## config.mk

```make
export PLATFORM = asap7
export DESIGN_NAME = eh2_lsu_clkgate_ctl
export DESIGN_NICKNAME = d
export VERILOG_FILES = /design/src/rtl/eh2_pkg.sv /design/src/rtl/eh2_lsu_hyst_cnt.sv /design/src/rtl/eh2_lsu_clkgate_ctl.sv
export SDC_FILE = /design/constraint.sdc
export NUM_CORES = 1
export LEC_CHECK = 0
export BUFFER_PORTS_ARGS = -buffer_cell BUFx3_ASAP7_75t_R
export CORE_MARGIN = 0.75
export CORE_UTILIZATION = 50
export CORNER = TC
export CTS_CLUSTER_SIZE = 20
export DETAILED_ROUTE_END_ITERATION = 16
export PLACE_DENSITY = 0.85
export SYNTH_ARGS = -nofsm -noshare
export SYNTH_HDL_FRONTEND = slang
export SYNTH_SLANG_ARGS = --single-unit
```

## constraint.sdc

```tcl
# times in ps, capacitances in fF
create_clock -name free_clk -period 255 [get_ports free_clk]
set_input_delay 12.75 -clock free_clk [delete_from_list [all_inputs] [get_ports free_clk]]
set_output_delay 12.75 -clock free_clk [all_outputs]
set_load 1 [all_outputs]
```

## src/rtl/eh2_pkg.sv

```systemverilog
// Shared LSU package: per-stage clock-enable record, hysteresis limit and a
// thread-id width helper used by the LSU clock-gating controller.
package eh2_pkg;

  localparam int unsigned LSU_FREE_HYST_MAX = 255;

  // Enables for one pipeline stage: c1 header, c2 header, store-only header.
  typedef struct packed {
    logic c1;
    logic c2;
    logic store;
  } eh2_lsu_clken_t;

  function automatic int unsigned lsu_tid_w(input int unsigned n);
    return (n > 1) ? $clog2(n) : 1;
  endfunction

endpackage

```

## src/rtl/eh2_lsu_hyst_cnt.sv

```systemverilog
// Free-clock hysteresis counter (load on activity, decrement, saturate at 0)
// plus the optional gated-cycle statistics counter (RV_LSU_CLKGATE_STATS_EN).
module eh2_lsu_hyst_cnt import eh2_pkg::*; #(
  parameter int unsigned FREE_HYST = 4,
  parameter int unsigned HYST_W    = $clog2(FREE_HYST + 1)
) (
  input  logic        free_clk,
  input  logic        rst_l,
  input  logic        activity,
`ifdef RV_LSU_CLKGATE_STATS_EN
  input  logic        stats_clr,
  output logic [31:0] gated_cycles,
`endif
  output logic        free_en
);

  // Out-of-range settings are clamped to the legal 1..LSU_FREE_HYST_MAX window.
  localparam int unsigned HYST_LOAD = (FREE_HYST > LSU_FREE_HYST_MAX) ? LSU_FREE_HYST_MAX :
                                      (FREE_HYST == 0) ? 1 : FREE_HYST;

  logic [HYST_W-1:0] r_cnt;

  always_ff @(posedge free_clk or negedge rst_l) begin
    if (!rst_l) begin
      r_cnt <= '0;
    end else if (activity) begin
      r_cnt <= HYST_W'(HYST_LOAD);
    end else if (r_cnt != '0) begin
      r_cnt <= r_cnt - HYST_W'(1);
    end
  end

  assign free_en = activity | (r_cnt != '0);

`ifdef RV_LSU_CLKGATE_STATS_EN
  logic [31:0] r_gated;

  always_ff @(posedge free_clk or negedge rst_l) begin
    if (!rst_l) begin
      r_gated <= '0;
    end else if (stats_clr) begin
      r_gated <= '0;
    end else if (!free_en && (r_gated != '1)) begin
      r_gated <= r_gated + 32'd1;
    end
  end

  assign gated_cycles = r_gated;
`endif

endmodule

```

## src/rtl/eh2_lsu_clkgate_ctl.sv

```systemverilog
// Parametrised LSU clock-gating controller: stage c1/c2/store clocks, per-thread
// bus-buffer clocks, bus-master and free clocks. Optional: RV_LSU_CLKGATE_STATS_EN.
module eh2_lsu_clkgate_ctl import eh2_pkg::*; #(
  parameter  int unsigned NUM_STAGES  = 5,
  parameter  int unsigned NUM_THREADS = 2,
  parameter  int unsigned FREE_HYST   = 4,
  parameter  int unsigned HYST_W      = $clog2(FREE_HYST + 1),
  localparam int unsigned TID_W       = lsu_tid_w(NUM_THREADS)
) (
  input  logic                   clk,
  input  logic                   free_clk,
  input  logic                   rst_l,
  input  logic                   scan_mode,
  input  logic                   clk_override,
  input  logic [NUM_STAGES:0]    stage_vld,
  input  logic [NUM_STAGES:0]    stage_store,
  input  logic                   dma_dccm_req,
  input  logic                   dma_mem_write,
  input  logic                   busreq_last,
  input  logic [TID_W-1:0]       busreq_tid,
  input  logic [NUM_THREADS-1:0] bus_pend,
  input  logic [NUM_THREADS-1:0] bus_empty,
  input  logic [NUM_THREADS-1:0] stbuf_empty,
  input  logic [NUM_THREADS-1:0] lr_vld,
  input  logic                   lsu_bus_clk_en,
`ifdef RV_LSU_CLKGATE_STATS_EN
  input  logic                   stats_clr,
  output logic [31:0]            gated_cycles,
`endif
  output logic [NUM_STAGES:1]    c1_clk,
  output logic [NUM_STAGES:1]    c2_clk,
  output logic [NUM_STAGES:1]    store_c1_clk,
  output logic [NUM_THREADS-1:0] bus_ibuf_clk,
  output logic [NUM_THREADS-1:0] bus_obuf_clk,
  output logic [NUM_THREADS-1:0] bus_buf_clk,
  output logic                   busm_clk,
  output logic                   free_c2_clk,
  output logic [NUM_STAGES:1]    c1_en,
  output logic [NUM_STAGES:1]    c2_en,
  output logic                   free_en
);

  localparam int unsigned NG = 3 * NUM_STAGES + 3 * NUM_THREADS + 2;

  logic                   w_ovr;
  logic                   w_activity;
  logic [NUM_STAGES:0]    r_c1_en_q;
  eh2_lsu_clken_t         w_en [1:NUM_STAGES];
  logic [NUM_STAGES:1]    w_store_en;
  logic [NUM_THREADS-1:0] w_hit;
  logic [NUM_THREADS-1:0] w_ibuf_en;
  logic [NUM_THREADS-1:0] w_obuf_en;
  logic [NUM_THREADS-1:0] w_buf_en;
  logic [NG-1:0]          w_gate_en;
  logic [NG-1:0]          w_gclk;
  logic                   w_unused_store;

  assign w_ovr          = clk_override;
  assign w_unused_store = stage_store[NUM_STAGES];

  // Slot 0 of the shift chain is the decode valid; slot s tracks c1_en[s].
  always_ff @(posedge free_clk or negedge rst_l) begin
    if (!rst_l) begin
      r_c1_en_q <= '0;
    end else begin
      r_c1_en_q[0] <= stage_vld[0];
      for (int unsigned s = 1; s <= NUM_STAGES; s++) begin
        r_c1_en_q[s] <= w_en[s].c1;
      end
    end
  end

  for (genvar s = 1; s <= NUM_STAGES; s++) begin : g_stage
    logic w_c1;
    logic w_st_sel;
    assign w_c1     = stage_vld[s-1] | r_c1_en_q[s-1] | w_ovr |
                      ((s == 1) ? dma_dccm_req : 1'b0);
    assign w_st_sel = stage_store[s-1] | ((s == 1) ? dma_mem_write : 1'b0);
    assign w_en[s]  = '{c1: w_c1, c2: w_c1 | r_c1_en_q[s], store: (w_c1 & w_st_sel) | w_ovr};
  end

  always_comb begin
    c1_en      = '0;
    c2_en      = '0;
    w_store_en = '0;
    for (int unsigned s = 1; s <= NUM_STAGES; s++) begin
      c1_en[s]      = w_en[s].c1;
      c2_en[s]      = w_en[s].c2;
      w_store_en[s] = w_en[s].store;
    end
  end

  for (genvar t = 0; t < NUM_THREADS; t++) begin : g_thread
    assign w_hit[t]     = busreq_last & (busreq_tid == TID_W'(t));
    assign w_ibuf_en[t] = w_hit[t] | w_ovr;
    assign w_obuf_en[t] = (bus_pend[t] | w_hit[t] | w_ovr) & lsu_bus_clk_en;
    assign w_buf_en[t]  = ~bus_empty[t] | w_hit[t] | w_ovr;
  end

  assign w_activity = (|stage_vld) | (|lr_vld) | ~(&bus_empty) | ~(&stbuf_empty) | w_ovr;

  eh2_lsu_hyst_cnt #(
    .FREE_HYST (FREE_HYST),
    .HYST_W    (HYST_W)
  ) u_hyst (
    .free_clk     (free_clk),
    .rst_l        (rst_l),
    .activity     (w_activity),
`ifdef RV_LSU_CLKGATE_STATS_EN
    .stats_clr    (stats_clr),
    .gated_cycles (gated_cycles),
`endif
    .free_en      (free_en)
  );

  // Top two slots (busm, obuf) are the bus-ratio rvclkhdr domain; the rest are
  // rvoclkhdr. Both share the latch-while-low / AND structure with scan bypass.
  assign w_gate_en = {lsu_bus_clk_en, w_obuf_en, free_en, w_buf_en, w_ibuf_en,
                      w_store_en, c2_en, c1_en};

  for (genvar g = 0; g < NG; g++) begin : g_hdr
    logic r_en_lat;
    always_latch begin
      if (!clk) r_en_lat <= w_gate_en[g] | scan_mode;
    end
    assign w_gclk[g] = clk & r_en_lat;
  end

  assign {busm_clk, bus_obuf_clk, free_c2_clk, bus_buf_clk, bus_ibuf_clk,
          store_c1_clk, c2_clk, c1_clk} = w_gclk;

endmodule

```

==> results.py, run 1 <==
metrics = {
    "detailed_routing": {
        "wl_per_cell_um": 1.37,
        "drc_errors": 0,
        "drtPass1Iterations": 3,
        "wl_um": 331,
        "vias": 1311,
        "drt-initial-drc-count": 31,
        "ant_nets": 0,
        "vias_per_cell": 5.44,
    },
    "cells_and_area": {
        "final_layout_size_suffix_gt1_share_pct": 58.8,
        "seq_area_um2": 8.44,
        "nets": 230,
        "n_fill_cell": 190,
        "antenna_cells": 0,
        "area_growth_pct": 40.8,
        "finalInstanceArea_um2": 23.7,
        "multiInputGateArea_um2": 7.00,
    },
    "yosys": {
        "syn_area_per_cell_um2": 0.128,
        "synth_top_area_cell": "DLLx1",
        "synth_area_leaders": "DLLx1 30%, DFFASRHQNx1 20%, AND2x2 12%, OR2x2 9.4%, OR3x1 5.7%",
        "ys_ff_latch": 32,
        "synthCells": 131,
        "synth_cell_types": 19,
        "netlist_area_um2": 16.8,
        "synth_flop_cell": "DLLx1",
        "async_flop_share_pct": 28.1,
        "yosysWarnings": 1,
        "synth_top_area_share_pct": 29.9,
        "synthTopCellsByCount": "23 x AND2x2, 23 x DLLx1, 18 x OR2x2",
    },
    "sta": {
        "hold_viol": 0,
        "max_slew.worst_pin.slew_ps": 89.4,
        "relSlewSlack_pct": 72.1,
        "min_period_ps": 223,
        "unclocked_regs": 23,
        "fin_skew_ps": 2.10,
        "whs_ps": 2.71,
        "setup_viol": 0,
        "slew_viol_final": 0,
        "fin_crit_sh_pct": 87.5,
        "tns_ps": 0,
        "max_freq_mhz": 4480,
        "untimed_endpoints": 23,
        "rsz0062_at_grt": "false",
    },
    "job": {
        "max_cap_viol_count": 0,
    },
    "floorplanning": {
        "dieArea_um2": 53.3,
        "fp-row-count": 21,
        "core_area_um2": 32.8,
        "die_w_um": 7.30,
        "start_util_pct": 51.3,
        "pin_count": 64,
        "die_h_um": 7.30,
    },
    "setup_path": {
        "end_kind": "primary output",
        "cp.required_ps": 242,
        "worst-path-buf-inv": 2,
        "path_delay_family": "simple AND/OR/NAND/NOR gates",
        "path_class": "reg2out",
        "arrival_ps": 210,
        "crit_slowest_cell": "DFFASRHQNx1",
        "slowest_delay_ps": 55,
        "cp-start-kind": "flop",
        "crit_chain": "INVx1 -> OR4x1 -> OR2x2 -> BUFx3",
        "cp_max_fo": 6,
    },
    "global_route": {
        "grt_overflow_total": 0,
        "grt_pass1_wl_um": 522,
        "grt.total_usage_pct": 7.72,
        "grt_max_degree": 47,
        "grt_pass1_vias": 1248,
    },
    "placed_design": {
        "gp_congestion": 0.509,
        "dpl_cell_area_um2": 23.0,
        "portBuffers": 62,
        "dp_hpwl_um": 279,
    },
    "cts": {
        "cts_resized": 0,
        "clk_latency_ps": 38,
        "root_buffer": "BUFx2",
        "clk_pin_slew_worst_paths_ps": 18,
        "cts_buffer_depth": 2,
        "cts_tree": "done",
        "cts_buffers": 3,
        "htreeDepth": 1,
    },
    "pwr": {
        "peakVddDrop_mv": 2.97,
        "powerDensity_nw_per_um2": 4650,
        "leakage_nw": 21.1,
    },
    "outcome": {
        "outcome": "finished, final reports clean",
    },
    "min_path": {
        "hold_class": "in2reg",
    },
}
## worst paths after layout
path                            slack, ps         endpoint            start  depth (start not counted)
worst max-delay path                   32         c2_en[1]     r_c1_en_q[0]                          4
worst min-delay path                    3     r_c1_en_q[2]     stage_vld[1]                          3
worst max register to register         86  u_hyst.r_cnt[0]  u_hyst.r_cnt[0]                          3
worst min register to register         66     r_c1_en_q[2]     r_c1_en_q[1]                          1
max in group asynchronous             225     r_c1_en_q[4]            rst_l                          4
min in group asynchronous              15     r_c1_en_q[1]            rst_l                          4
## final cells by class
cell class | count | share of cell area (%)
well taps | 42 | 5.18
tie cells | 9 | 1.66
multi-input cells | 75 | 29.6
flip-flops and latches | 32 | 35.7
repair buffers | 67 | 24.5
clock buffers | 4 | 1.23
inverters | 12 | 2.22
## layout by cell type (no fill, tap or decap), drive strengths merged
| cell type | instances |
|---|---|
| AND2 | 23 |
| NOR2 | 1 |
| OR4 | 3 |
| AOI21 | 1 |
| OR5 | 2 |
| OR2 | 18 |
| OR3 | 11 |
| NAND3 | 1 |
| AO21 | 4 |
| BUF | 71 |
| OA21 | 5 |
| NOR3 | 1 |
| DLL | 23 |
| AOI211 | 1 |
| INV | 12 |
| NAND2 | 3 |
| TIEHI | 9 |
| AND3 | 1 |
| DFFASRHQN | 9 |
## worst min-delay path, delay by kind of cell
family,cells,cell delay [ps]
AND/OR/NAND/NOR,2,26
buffers and inverters,1,16
## power breakdown
group	switching (mW)	internal, mW	total [mW]
clock network	0.0141	0.0158	0.0300
registers	0.000551	0.0384	0.0390
logic	0.0160	0.0250	0.0411
total	0.0307	0.0793	0.110
## timing repair
item                                   in CTS  in global routing
setup endpoints to repair                   0                  0
endpoints found under the hold margin      10                  9
hold buffers                                4                  1
setup buffers                               0                  0
## cell families after synthesis
family	count (synthesis)	share of synthesized area, %
AOI/OAI and AO/OA	11	6.85
and+or+nand+nor	64	34.8
DFF	9	20.3
buffers and inverters	23	7.89
other	1	0.260
latches	23	29.9
## layer usage
layer  GRT usage, %  wire (µm)
M2             16.4        117
M4             2.04         35
M5             3.01         19
M3             16.4        159
M6                0          0
M7                0          0
## stage by stage
stage	total power, mW	setup WS, ps	util, %	instances
finish	0.110	32.0	72.2	241
global route	0.114	27.4	72.2	241
CTS	0.110	33.0	72.0	240
detailed placement	0.0799	63.4	70.2	232
global placement	0.0794	65.5	70.2	232
floorplan	0.0574	94.3	-	139
## sequential cells by signal, indices dropped and copies added (netlist names)
name / flops
r_c1_en_q: 6
u_hyst.r_cnt: 3
g_hdr.r_en_lat: 23
Power figures use the tool's default switching activity.
==> run 2, diff against run 1 <==
==> constraint.sdc (replaced) <==
# times in ps, capacitances in fF
create_clock -name free_clk -period 255 [get_ports free_clk]
set_input_delay 12.75 -clock free_clk [delete_from_list [all_inputs] [get_ports free_clk]]
set_output_delay 12.75 -clock free_clk [all_outputs]
set_load 0.5 [all_outputs]
==> run 2 against run 1 <==
Effect of this change: sequential power about the same; final cell count unchanged; critical path depth unchanged; register-to-register slack improved by 2 ps; die area unchanged; maximum frequency increased by 0.42%; combinational power decreased by 3%; first-iteration DRC count increased by 32%; clock skew increased by 0.56 ps; largest power group unchanged.
==> results.py, run 2 (same netlist as run 1, synthesis figures left out) <==
metrics = {
    "sta": {
        "fin_skew_ps": 2.67,
        "setup_viol": 0,
        "untimed_endpoints": 23,
        "slew_viol_final": 0,
        "max_freq_mhz": 4500,
        "rsz0062_at_grt": "false",
        "tns_ps": 0,
        "unclocked_regs": 23,
        "min_period_ps": 222,
        "max_slew.worst_pin.slew_ps": 88.3,
        "fin_crit_sh_pct": 87.1,
        "relSlewSlack_pct": 72.4,
        "hold_viol": 0,
    },
    "setup_path": {
        "arrival_ps": 209,
        "end_kind": "primary output",
        "cp-endpoint": "c2_en[1]",
        "r2r_start": "u_hyst.r_cnt[0]",
        "reg2reg_slack_ps": 87,
        "path_class": "reg2out",
        "reg2reg_to": "u_hyst.r_cnt[0]",
        "cp_max_fo": 6,
        "startpoint": "r_c1_en_q[0]",
        "cp-start-kind": "flop",
        "cp.required_ps": 242,
        "reg2reg_depth": 3,
    },
    "pwr": {
        "leakage_nw": 21.1,
        "power.total_mw": 0.109,
        "peakVddDrop_mv": 2.82,
        "powerDensity_nw_per_um2": 4600,
    },
    "cells_and_area": {
        "n_fill_cell": 184,
        "final_layout_size_suffix_gt1_share_pct": 58.8,
        "largest_reg_flops": 23,
        "area_growth_pct": 40.8,
        "seq_area_um2": 8.44,
        "multiInputGateArea_um2": 7.00,
        "antenna_cells": 0,
        "regMostFlops": "g_hdr.r_en_lat",
        "fin_util_pct": 72.2,
        "mostFrequentLayoutCell": "BUFx3",
        "nets": 230,
        "top_regs": "g_hdr.r_en_lat: 23 flops, r_c1_en_q: 6 flops, u_hyst.r_cnt: 3 flops",
        "layout_common_cells": "62 x BUFx3, 23 x AND2x2, 23 x DLLx1",
    },
    "detailed_routing": {
        "wl_m4_um": 41,
        "wl_m3_um": 150,
        "drt-initial-drc-count": 41,
        "wl_um": 325,
        "drc_errors": 0,
        "wl_per_cell_um": 1.35,
        "wl_m2_um": 112,
        "vias": 1325,
        "ant_nets": 0,
        "vias_per_cell": 5.50,
        "drtPass1Iterations": 2,
    },
    "min_path": {
        "hold_class": "in2reg",
        "holdPathStages": 3,
    },
    "cts": {
        "cts_buffer_depth": 2,
        "htreeDepth": 1,
        "clk_pin_slew_worst_paths_ps": 18,
        "clk_latency_ps": 39,
        "cts_buffers": 3,
        "postCtsSetupRepairBufs": 0,
        "cts_tree": "done",
        "cts_resized": 0,
        "root_buffer": "BUFx2",
    },
    "placed_design": {
        "portBuffers": 62,
        "gp_congestion": 0.509,
        "dp_hpwl_um": 276,
    },
    "job": {
        "max_cap_viol_count": 0,
    },
    "floorplanning": {
        "start_util_pct": 51.3,
        "dieArea_um2": 53.3,
        "die_w_um": 7.30,
        "fp-row-count": 21,
        "die_h_um": 7.30,
        "core_area_um2": 32.8,
        "pin_count": 64,
    },
    "global_route": {
        "grt.total_usage_pct": 7.81,
        "grt_pass1_wl_um": 529,
        "grt_pass1_vias": 1298,
        "grt_overflow_total": 0,
        "grt_max_degree": 47,
    },
    "outcome": {
        "outcome": "finished, final reports clean",
    },
}
## run 2: routing by layer
metal / vias up / share of wire (%) / GRT usage (%)
M7: - / 0 / 0
M6: 0 / 0 / 0
M5: 0 / 6.2 / 3.01
M4: 30 / 13 / 2.78
M3: 101 / 46 / 16.3
M2: 661 / 34 / 16.3
M1: 533 / - / -
## run 2: worst min path at each step
stage	start	end	slack, ps
after CTS	stage_vld[1]	r_c1_en_q[2]	2
after global routing	stage_vld[1]	r_c1_en_q[2]	3
final	stage_vld[1]	r_c1_en_q[2]	3
after detailed placement	rst_l	u_hyst.r_cnt[0]	10
after global placement	rst_l	r_c1_en_q[4]	10
after floorplan	rst_l	r_c1_en_q[0]	-8
## run 2: report_power, final
group	leakage (nW)	internal (mW)	switching, mW
clock network	0.273	0.0158	0.0142
registers	5.63	0.0384	0.000553
logic	15.2	0.0250	0.0148
## run 2: cell type report
type / count / area share [%]
Timing Repair Buffer: 67 / 24.5
Sequential cell: 32 / 35.7
Clock buffer: 4 / 1.23
Tie cell: 9 / 1.66
Multi-Input combinational cell: 75 / 29.6
Inverter: 12 / 2.22
Tap cell: 42 / 5.18
## run 2: through the flow
step           setup WS [ps]  instance area (µm²)  hold WS (ps)  instances
2_1_floorplan           94.3                 17.2         -8.41        139
3_3_place_gp            66.2                 23.0          9.67        232
3_5_place_dp            64.3                 23.0          9.79        232
4_1_cts                 34.1                 23.7          2.42        241
5_1_grt                 28.7                 23.7          2.95        241
6_report                32.9                 23.7          2.91        241
## run 2: what timing repair did
action | CTS | global route
hold endpoints to repair | 10 | 0
endpoints found under the setup margin | 0 | 0
hold buffers | 5 | 0
## run 2: worst max-delay path: stages, from the launching register on
cell         delay, ps
DFFASRHQNx1         56
INVx1               10
OR4x1               55
OR2x2               32
BUFx3               17
==> run 3, diff against run 2 <==
--- a/config.mk
+++ b/config.mk
@@ -7,11 +7,11 @@
 export LEC_CHECK = 0
 export BUFFER_PORTS_ARGS = -buffer_cell BUFx3_ASAP7_75t_R
 export CORE_MARGIN = 0.75
-export CORE_UTILIZATION = 50
+export CORE_UTILIZATION = 46
 export CORNER = TC
 export CTS_CLUSTER_SIZE = 20
 export DETAILED_ROUTE_END_ITERATION = 16
-export PLACE_DENSITY = 0.85
+export PLACE_DENSITY = 0.79
 export SYNTH_ARGS = -nofsm -noshare
 export SYNTH_HDL_FRONTEND = slang
 export SYNTH_SLANG_ARGS = --single-unit
==> constraint.sdc (replaced) <==
# times in ps, capacitances in fF
create_clock -name free_clk -period 240 [get_ports free_clk]
set_input_delay 12 -clock free_clk [delete_from_list [all_inputs] [get_ports free_clk]]
set_output_delay 12 -clock free_clk [all_outputs]
set_load 0.5 [all_outputs]
==> run 3 against run 2 <==
Effect of this change: sequential share of layout area decreased by 0.088 points; non-clock buffer count unchanged; via count down 4.3%; largest cell class unchanged; critical endpoint unchanged; sequential power increased by 6.4%; setup slack worse by 9.2 ps; flip-flop and latch count unchanged.
==> results.py, run 3 (same netlist as run 1, synthesis figures left out) <==
metrics = {
    "sta": {
        "max_slew.worst_pin.slew_ps": 88.6,
        "unclocked_regs": 23,
        "fin_skew_ps": 2.42,
        "min_period_ps": 216,
        "tns_ps": 0,
        "max_freq_mhz": 4620,
        "setup_viol": 0,
        "untimed_endpoints": 23,
        "hold_viol": 0,
        "relSlewSlack_pct": 72.3,
        "slew_viol_final": 0,
        "fin_crit_sh_pct": 90.1,
        "rsz0062_at_grt": "false",
    },
    "setup_path": {
        "r2r_start": "u_hyst.r_cnt[0]",
        "cp-start-kind": "flop",
        "reg2reg_slack_ps": 75,
        "crit_chain": "INVx1 -> OR4x1 -> OR2x2 -> BUFx3",
        "reg2reg_to": "u_hyst.r_cnt[0]",
        "crit_slowest_cell": "DFFASRHQNx1",
        "arrival_ps": 204,
        "worst-path-buf-inv": 2,
        "slowest_delay_ps": 55,
        "cp.required_ps": 228,
        "end_kind": "primary output",
        "cp_max_fo": 6,
        "path_class": "reg2out",
        "reg2reg_depth": 3,
        "path_delay_family": "simple AND/OR/NAND/NOR gates",
    },
    "cts": {
        "htreeDepth": 1,
        "postCtsHoldBufs": 5,
        "root_buffer": "BUFx2",
        "clk_pin_slew_worst_paths_ps": 17,
        "cts_tree": "done",
        "cts_resized": 0,
        "clk_latency_ps": 38,
        "cts_buffers": 3,
        "cts_buffer_depth": 2,
        "postCtsSetupRepairBufs": 0,
    },
    "cells_and_area": {
        "largest_reg_flops": 23,
        "area_growth_pct": 41.1,
        "final_cells": 243,
        "fin_util_pct": 66.6,
        "antenna_cells": 0,
        "regMostFlops": "g_hdr.r_en_lat",
        "final_layout_size_suffix_gt1_share_pct": 58.8,
        "mostFrequentLayoutCell": "BUFx3",
        "layout_common_cells": "62 x BUFx3, 23 x AND2x2, 23 x DLLx1",
        "top_regs": "g_hdr.r_en_lat: 23 flops, r_c1_en_q: 6 flops, u_hyst.r_cnt: 3 flops",
        "nets": 230,
    },
    "detailed_routing": {
        "drtPass1Iterations": 2,
        "ant_nets": 0,
        "drc_errors": 0,
        "drt-initial-drc-count": 23,
        "wl_per_cell_um": 1.27,
        "wl_um": 309,
        "vias": 1268,
        "vias_per_cell": 5.22,
    },
    "global_route": {
        "grt_overflow_total": 0,
        "grt_pass1_vias": 1318,
        "grt_max_degree": 47,
        "grt_pass1_wl_um": 532,
        "grt.total_usage_pct": 7.06,
    },
    "pwr": {
        "power.total_mw": 0.115,
        "powerDensity_nw_per_um2": 4830,
        "leakage_nw": 21.1,
        "peakVddDrop_mv": 1.55,
    },
    "outcome": {
        "outcome": "finished, final reports clean",
    },
    "floorplanning": {
        "pin_count": 64,
        "start_util_pct": 47.2,
        "fp-row-count": 22,
        "die_h_um": 7.55,
        "die_w_um": 7.55,
        "dieArea_um2": 56.9,
        "core_area_um2": 35.6,
    },
    "min_path": {
        "hold_class": "in2reg",
        "hold_start": "stage_vld[1]",
        "min_to": "r_c1_en_q[2]",
        "holdPathStages": 3,
    },
    "placed_design": {
        "post-place-cells": 234,
        "gp_congestion": 0.504,
        "portBuffers": 62,
        "dp_hpwl_um": 275,
    },
    "job": {
        "max_cap_viol_count": 0,
    },
}
-- run 3: cell counts in the layout (fill, tap and decap cells not counted) --
No cell type changed its count.
-- run 3: final cells by class --
cell class | instances | area (µm²)
Sequential cell | 32 | 8.44
Tie cell | 9 | 0.394
Fill cell | 204 | 11.9
Tap cell | 44 | 1.28
Clock buffer | 4 | 0.292
Multi-Input combinational cell | 75 | 7.00
Timing Repair Buffer | 67 | 5.79
Inverter | 12 | 0.525
-- run 3: how the worst max path moves through the flow --
| stage | start | endpoint | slack, ps | cells past startpoint |
|---|---|---|---|---|
| final | r_c1_en_q[0] | c2_en[1] | 24 | 4 |
| after global routing | r_c1_en_q[2] | c2_en[3] | 13 | 4 |
| after CTS | r_c1_en_q[0] | c2_en[1] | 23 | 4 |
| after detailed placement | stage_vld[4] | free_en | 52 | 5 |
| after global placement | stage_vld[4] | free_en | 52 | 5 |
| after floorplan | u_hyst.r_cnt[0] | u_hyst.r_cnt[0] | 79 | 3 |
-- run 3: per-layer routing --
metal | wire (µm) | global-route usage, %
M7 | 0 | 0
M6 | 0 | 0
M5 | 27 | 3.94
M4 | 23 | 1.61
M3 | 144 | 14.4
M2 | 115 | 14.5
-- run 3: power breakdown --
| part | total [mW] | leakage (nW) | switching (mW) | internal, mW |
|---|---|---|---|---|
| Combinational | 0.0420 | 15.2 | 0.0155 | 0.0265 |
| Sequential | 0.0415 | 5.63 | 0.000574 | 0.0409 |
| Clock | 0.0311 | 0.273 | 0.0143 | 0.0168 |
| Total | 0.115 | 21.1 | 0.0304 | 0.0842 |
-- run 3: worst register-to-register path: stages, from the launching register on --
cell         delay [ps]
DFFASRHQNx1          81
NAND3x1              33
NAND2x1              16
NOR3x1               16
-- run 3: stage by stage --
| stage | hold WS, ps | worst slack (ps) | cell area, µm² |
|---|---|---|---|
| 2_1_floorplan | -9.16 | 79.3 | 17.2 |
| 3_3_place_gp | 8.63 | 51.6 | 23.1 |
| 3_5_place_dp | 8.84 | 52.1 | 23.1 |
| 4_1_cts | 2.92 | 23.0 | 23.7 |
| 5_1_grt | 2.75 | 13.4 | 23.7 |
| 6_report | 4.72 | 23.7 | 23.7 |
